### src/rtl/reg_file_pkg.sv
// Shared configuration for the scratch register file: default geometry and
// the depth derivation used by the decoder and the storage array.
package reg_file_pkg;

  localparam int DATA_WIDTH_DEF = 8;
  localparam int ADDR_WIDTH_DEF = 2;

  // Depth is always an exact power of two, so every address is in range.
  function automatic int depth_f(input int addr_width);
    return 32'sd1 << addr_width;
  endfunction

  localparam int DEPTH = depth_f(ADDR_WIDTH_DEF);

endpackage

### src/rtl/reg_file_wdec.sv
// One-hot write-enable decoder: turns a write address plus global enable into
// one enable per stored word.
module reg_file_wdec
  import reg_file_pkg::*;
#(
  parameter int ADDR_WIDTH = ADDR_WIDTH_DEF,
  localparam int DEPTH_L   = depth_f(ADDR_WIDTH)
) (
  input  logic                  wr_en_i,
  input  logic [ADDR_WIDTH-1:0] w_addr_i,
  output logic [DEPTH_L-1:0]    word_we_o
);

  // At most one bit is set, and none when the write is disabled.
  always_comb begin
    word_we_o = '0;
    for (int i = 0; i < DEPTH_L; i++) begin
      if (wr_en_i && (w_addr_i == ADDR_WIDTH'(i))) begin
        word_we_o[i] = 1'b1;
      end else begin
        word_we_o[i] = 1'b0;
      end
    end
  end

endmodule

### src/rtl/reg_file_amisha.sv
// Register file: one synchronous write port, one combinational read port,
// all words cleared asynchronously by rst_n_amisha.
module reg_file_amisha
  import reg_file_pkg::*;
#(
  parameter int DATA_WIDTH = DATA_WIDTH_DEF,
  parameter int ADDR_WIDTH = ADDR_WIDTH_DEF
) (
  input  logic                  clk_amisha,
  input  logic                  rst_n_amisha,
  input  logic                  wr_en_amisha,
  input  logic [ADDR_WIDTH-1:0] w_addr_amisha,
  input  logic [ADDR_WIDTH-1:0] r_addr_amisha,
  input  logic [DATA_WIDTH-1:0] w_data_amisha,
  output logic [DATA_WIDTH-1:0] r_data_amisha
);

  localparam int DEPTH_L = depth_f(ADDR_WIDTH);

  logic [DEPTH_L-1:0]    word_we;
  logic [DATA_WIDTH-1:0] mem_q [DEPTH_L];
  logic [DATA_WIDTH-1:0] mem_d [DEPTH_L];

  reg_file_wdec #(
    .ADDR_WIDTH (ADDR_WIDTH)
  ) u_wdec (
    .wr_en_i   (wr_en_amisha),
    .w_addr_i  (w_addr_amisha),
    .word_we_o (word_we)
  );

  // Next-state: only the decoded word takes the write data.
  always_comb begin
    for (int i = 0; i < DEPTH_L; i++) begin
      if (word_we[i]) begin
        mem_d[i] = w_data_amisha;
      end else begin
        mem_d[i] = mem_q[i];
      end
    end
  end

  // Storage array; the asynchronous clear overrides any write in flight.
  always_ff @(posedge clk_amisha or negedge rst_n_amisha) begin
    if (!rst_n_amisha) begin
      for (int i = 0; i < DEPTH_L; i++) begin
        mem_q[i] <= '0;
      end
    end else begin
      for (int i = 0; i < DEPTH_L; i++) begin
        mem_q[i] <= mem_d[i];
      end
    end
  end

  // Zero-latency read with no bypass: a same-cycle write shows only after the edge.
  always_comb begin
    r_data_amisha = mem_q[r_addr_amisha];
  end

endmodule

### config.mk
export PLATFORM = ihp-sg13g2
export DESIGN_NAME = reg_file_amisha
export DESIGN_NICKNAME = d
export VERILOG_FILES = /design/src/rtl/reg_file_pkg.sv /design/src/rtl/reg_file_wdec.sv /design/src/rtl/reg_file_amisha.sv
export SDC_FILE = /design/constraint.sdc
export NUM_CORES = 1
export LEC_CHECK = 0
export ABC_AREA = 1
export BUFFER_PORTS_ARGS = -buffer_cell sg13g2_buf_2
export CORE_AREA = 20 20 96 99
export CTS_BUF_LIST = sg13g2_buf_16
export CTS_CLUSTER_SIZE = 6
export DETAILED_ROUTE_END_ITERATION = 12
export DIE_AREA = 0 0 116 119
export HOLD_SLACK_MARGIN = 0.1
export PLACE_DENSITY = 0.78
export SLEW_MARGIN = 30
export SYNTH_ARGS = -nofsm -noshare
export SYNTH_HDL_FRONTEND = slang
export SYNTH_SLANG_ARGS = --single-unit
export TNS_END_PERCENT = 100
### constraint.sdc
create_clock -name clk_amisha -period 0.8 [get_ports clk_amisha]
set_input_delay 0.08 -clock clk_amisha [delete_from_list [all_inputs] [get_ports clk_amisha]]
set_output_delay 0.08 -clock clk_amisha [all_outputs]
set_load 0.005 [all_outputs]
==> results.ini, run 1 <==
[die]
placementRows = 20
ios = 23
die-area_sq_um = 13800
nWellTaps = 0
die_x_microns = 116
fp.coreArea_sq_um = 5730
start_util_pct = 54.9
die_y_microns = 119

[clock_tree]
cts.sinks = 32
path_clk_slew_ps = 20
cts_tree = done
clock_path_buffers = 2
cts-root-buf = buf_16
clk_latency_ps = 160
cts_hold_buf = 0
h-tree-depth = 3
cts_setup_buffers = 0
cts-buffers-inserted = 9
cts_resized = 0

[power_and_ir_drop]
p_seq_share_pct = 49.3
power_switching_uw = 883
p_comb_share_pct = 8.9
power_density_nw_per_um2 = 1390
vdd_drop_max_uv = 9550
pwr-share-clk_pct = 41.9
p_leak_uw = 0.147
p_int_uw = 4320
swShare_pct = 17.0

[finish]
nets = 281
layout_commonest_cell = nand2_1
largest_reg_flops = 32
mostFrequentLayoutCells = nand2_1, dfrbpq_1, buf_2, nand3_1, nor2b_1
drive_above_1_share_pct = 17.0
diodes = 0
fin_util_pct = 65.3
largest_register = mem_q
area_growth_pct = 18.8
top_regs = mem_q (32)

[worst_setup_path]
path_class = reg -> out
worstPathArrival_ps = 650
cp.required_ps = 720
r2r-start = mem_q[29]
r2r_slack_ps = 350
path_max_fanout = 2
r2r.worst_path.cells = 2
cp-start-kind = flop
r2r-end = mem_q[29]
crit_path_end_kind = output pin

[route]
drtIter0Drc = 64
dr_wl_metal4_microns = 147
routed_wl_mm = 5.68
final_antenna_net_count = 0
drc_errors = 0
dr_total_vias = 1470
avgViaCountPerCell = 5.57
metal2_length_mm = 3.08
wl_metal3_mm = 2.46
drt_first_pass_iters = 4
wire_per_inst_microns = 21.5

[sta]
period_needed_ps = 725
report.final.slew_viol_count = 0
final.setup.tns_ps = 0
finalCritPeriodShare_pct = 90.6
finClkSkew_ps = 0
fmax_mhz = 1380
hold_violations = 0
drv_fanout = 0
setup_viol = 0
rsz0062_at_grt = false
worst_pin_slew_ps = 229
slew_headroom_pct = 90.9

[worst_hold_path]
min_path_cells = 3
min-delay-start = w_data_amisha[0]
min_path_type = in -> reg
min_to = mem_q[0]

[global_routing]
grt_overflow_total = 0
grt_pass1_vias = 1500
antenna_found_initial = 0
groute.usage.overall_pct = 6.09
grt_start_max_net_pins = 9
grt_pass1_wl_mm = 9.20

[synth]
yosysSeqAreaShare_pct = 49.8
synthCells = 224
yosysWarnings = 1
netlist_area_sq_um = 3150
syn_nets = 239
ys_ff_latch = 32
synth.area.top_cells = dfrbpq_1, nand2_1, nand3_1
postSynthAreaPerCell_sq_um = 14.1
yosysUniqueCellTypes = 13
yosysTopAreaCell = dfrbpq_1
synth_top_area_share_pct = 49.8

[outcome]
status = completed

[job]
maxCapViolCount = 0

[placed_design]
place_hpwl_mm = 4.12
place_congestion = 0.502
port_buffers = 22

## critical path: stages (launching register included)
cell and delay [ps]:
dfrbpq_1 180, nand2_1 70, nor2b_1 80, nor2_1 70, buf_2 90
## per-layer routing
| layer | vias up | part of all wire [%] | global-route usage (%) |
|---|---|---|---|
| Metal5 | - | 0 | 0 |
| Metal2 | 638 | 54 | 16.6 |
| Metal4 | 0 | 2.6 | 0 |
| Metal1 | 803 | - | - |
| Metal3 | 29 | 43 | 8.89 |
## per-stage QoR
| step | setup slack, ps | hold slack, ps | cells | cell area [sq um] | total power (uW) |
|---|---|---|---|---|---|
| 3_3_place_gp | 105 | 269 | 255 | 3330 | 3020 |
| 4_1_cts | 45.6 | 103 | 264 | 3740 | 5230 |
| 5_1_grt | 5.17 | 119 | 264 | 3740 | 5370 |
| 3_5_place_dp | 91.8 | 271 | 255 | 3330 | 3030 |
| 2_1_floorplan | 268 | 177 | 224 | 3150 | 2860 |
| 6_report | 75.0 | 112 | 264 | 3740 | 5210 |
## worst max-delay path by stage
| stage | startpoint | slack (ps) | endpoint | cells after the start |
|---|---|---|---|---|
| floorplan | wr_en_amisha | 270 | mem_q[29] | 5 |
| global placement | wr_en_amisha | 110 | mem_q[25] | 6 |
| detailed placement | wr_en_amisha | 90 | mem_q[4] | 5 |
| CTS | mem_q[12] | 50 | r_data_amisha[4] | 4 |
| global route | mem_q[4] | 5 | r_data_amisha[4] | 5 |
| finish | mem_q[12] | 70 | r_data_amisha[4] | 4 |
## power groups by stage
stage / Sequential, uW / Combinational, uW / Clock [uW]
final: 2570 / 461 / 2180
after global routing: 2580 / 524 / 2260
after CTS: 2570 / 464 / 2200
after detailed placement: 2580 / 454 / 0
after global placement: 2580 / 443 / 0
after floorplan: 2550 / 310 / 0
## logic make-up after synthesis
| kind of cell | Yosys count | synth area share (%) |
|---|---|---|
| AND/OR/NAND/NOR | 176 | 43.0 |
| buffers and inverters | 16 | 7.26 |
| flip-flops | 32 | 49.8 |
## area by class of cell
type / count / area, sq um
clock buffer: 9 / 408
sequential: 32 / 1570
fill: 307 / 1990
inverter: 5 / 39.9
multi-input combinational: 176 / 1350
timing repair buffer: 42 / 374
## cells in the mapped netlist (all sizes together)
cell    count
buf        11
dfrbpq     32
inv         5
nand2     129
nand3      20
nor2       11
nor2b      16
Power figures use the tool's default switching activity.
==> run 2: changes to the inputs <==
Settings changed: PLACE_DENSITY 0.78 to default, PLACE_DENSITY_LB_ADDON from default to 0.2.
==> results.ini, run 2 (synthesis results as in run 1) <==
[outcome]
status = completed

[global_routing]
top_usage_layer = Metal2
grt_start_max_net_pins = 9
antenna_found_initial = 0
groute.usage.overall_pct = 6.46
grt_pass1_vias = 1571
metal2_usage_pct = 15.1
grt_use_metal4_pct = 0
grt_overflow_total = 0
grtUsagemetal3_pct = 11.2
grt_pass1_wl_mm = 9.68

[placed_design]
port_buffers = 22
dpl.cell_count = 254
place_hpwl_mm = 4.38
place_congestion = 0.522

[finish]
nets = 280
fin_util_pct = 65.2
ff_latch_area_sq_um = 1570
largest_reg_flops = 32
largest_register = mem_q
drive_above_1_share_pct = 17.1
stdcell_count = 263
top_regs = mem_q (32)
layout_commonest_cell = nand2_1
mostFrequentLayoutCells = nand2_1, dfrbpq_1, buf_2, nand3_1, nor2b_1
n_fill_cell = 315
diodes = 0
multi_input_area_sq_um = 1350
area_growth_pct = 18.6

[sta]
slew_headroom_pct = 91.7
period_needed_ps = 709
report.final.slew_viol_count = 0
fin_hold_ws_ps = 114
rsz0062_at_grt = false
finalCritPeriodShare_pct = 88.6
worst_pin_slew_ps = 208
drv_fanout = 0
hold_violations = 0
final.setup.tns_ps = 0
setup_viol = 0
fmax_mhz = 1410
finClkSkew_ps = 0

[worst_setup_path]
crit_path_end_kind = output pin
crit_family = simple AND/OR/NAND/NOR gates
path_class = reg -> out
worstPathCellList = nand2_1 > nand2_1 > nor2b_1 > nor2_1 > buf_2
cp.required_ps = 720
worstPathArrival_ps = 630
cpMostUsedCell = nand2_1
cp-start-kind = flop
r2r_slack_ps = 380
path_max_fanout = 2
slowest_delay_ps = 180
cp_num_buf_inv = 1
slowest_stage = dfrbpq_1

[clock_tree]
cts_tree = done
cts.sinks = 32
cts-root-buf = buf_16
path_clk_slew_ps = 20
cts-buffers-inserted = 9
h-tree-depth = 3
clk_latency_ps = 160
clock_path_buffers = 2
cts_setup_buffers = 0

[die]
die-area_sq_um = 13800
nWellTaps = 0
die_y_microns = 119
placementRows = 20
ios = 23
start_util_pct = 54.9
fp.coreArea_sq_um = 5730
die_x_microns = 116

[power_and_ir_drop]
power_density_nw_per_um2 = 1400
vdd_drop_max_uv = 25100
p_leak_uw = 0.148
finalPower_uw = 5210

[job]
maxCapViolCount = 0

[route]
wire_per_inst_microns = 22.5
routed_wl_mm = 5.91
drc_errors = 0
dr_total_vias = 1461
final_antenna_net_count = 0
drt_first_pass_iters = 4
avgViaCountPerCell = 5.56
drtIter0Drc = 54

[worst_hold_path]
min_path_type = in -> reg

[run 2: cell types whose count changed in the layout (fill, tap and decap cells not counted)]
cell,change
buf_1,-1
[run 2: path summary, 6_finish.rpt]
| check | cells past startpoint | to | start |
|---|---|---|---|
| max | 5 | r_data_amisha[0] | mem_q[16] |
| min | 3 | mem_q[0] | w_data_amisha[0] |
| max reg2reg | 2 | mem_q[10] | mem_q[10] |
| min reg2reg | 2 | mem_q[31] | mem_q[31] |
| max in group asynchronous | 2 | mem_q[30] | rst_n_amisha |
| min in group asynchronous | 1 | mem_q[12] | rst_n_amisha |
[run 2: repair_timing]
action	in CTS	in global routing
setup endpoints to repair	0	1
hold buffers	0	0
resized for setup	0	1
[run 2: final cells by class]
class | instances | area share [%]
clock buffers | 9 | 10.9
inverters | 5 | 1.07
multi-input cells | 176 | 36.2
flip-flops and latches | 32 | 42.0
repair buffers | 41 | 9.81
[run 2: worst reg2reg max path, delay by kind of cell (launching register included)]
kind,cells,stage delay (ps)
flip-flops,1,190
AND/OR/NAND/NOR,2,110
[run 2: metrics by stage]
step	setup slack, ps	instance area [sq um]
4_1_cts	66.6	3730
3_5_place_dp	70.7	3330
3_3_place_gp	76.3	3330
6_report	91.0	3740
5_1_grt	6.52	3740
2_1_floorplan	268	3150
[run 2: power breakdown]
group,switching (uW),internal (uW)
registers,85.4,2480
clock network,561,1630
logic,244,216
total,890,4320
[run 2: per-layer routing]
layer   share of wire [%]  wire, microns
Metal2                 49           2930
Metal3                 49           2920
Metal4               0.95             56
Metal5               0.10              6
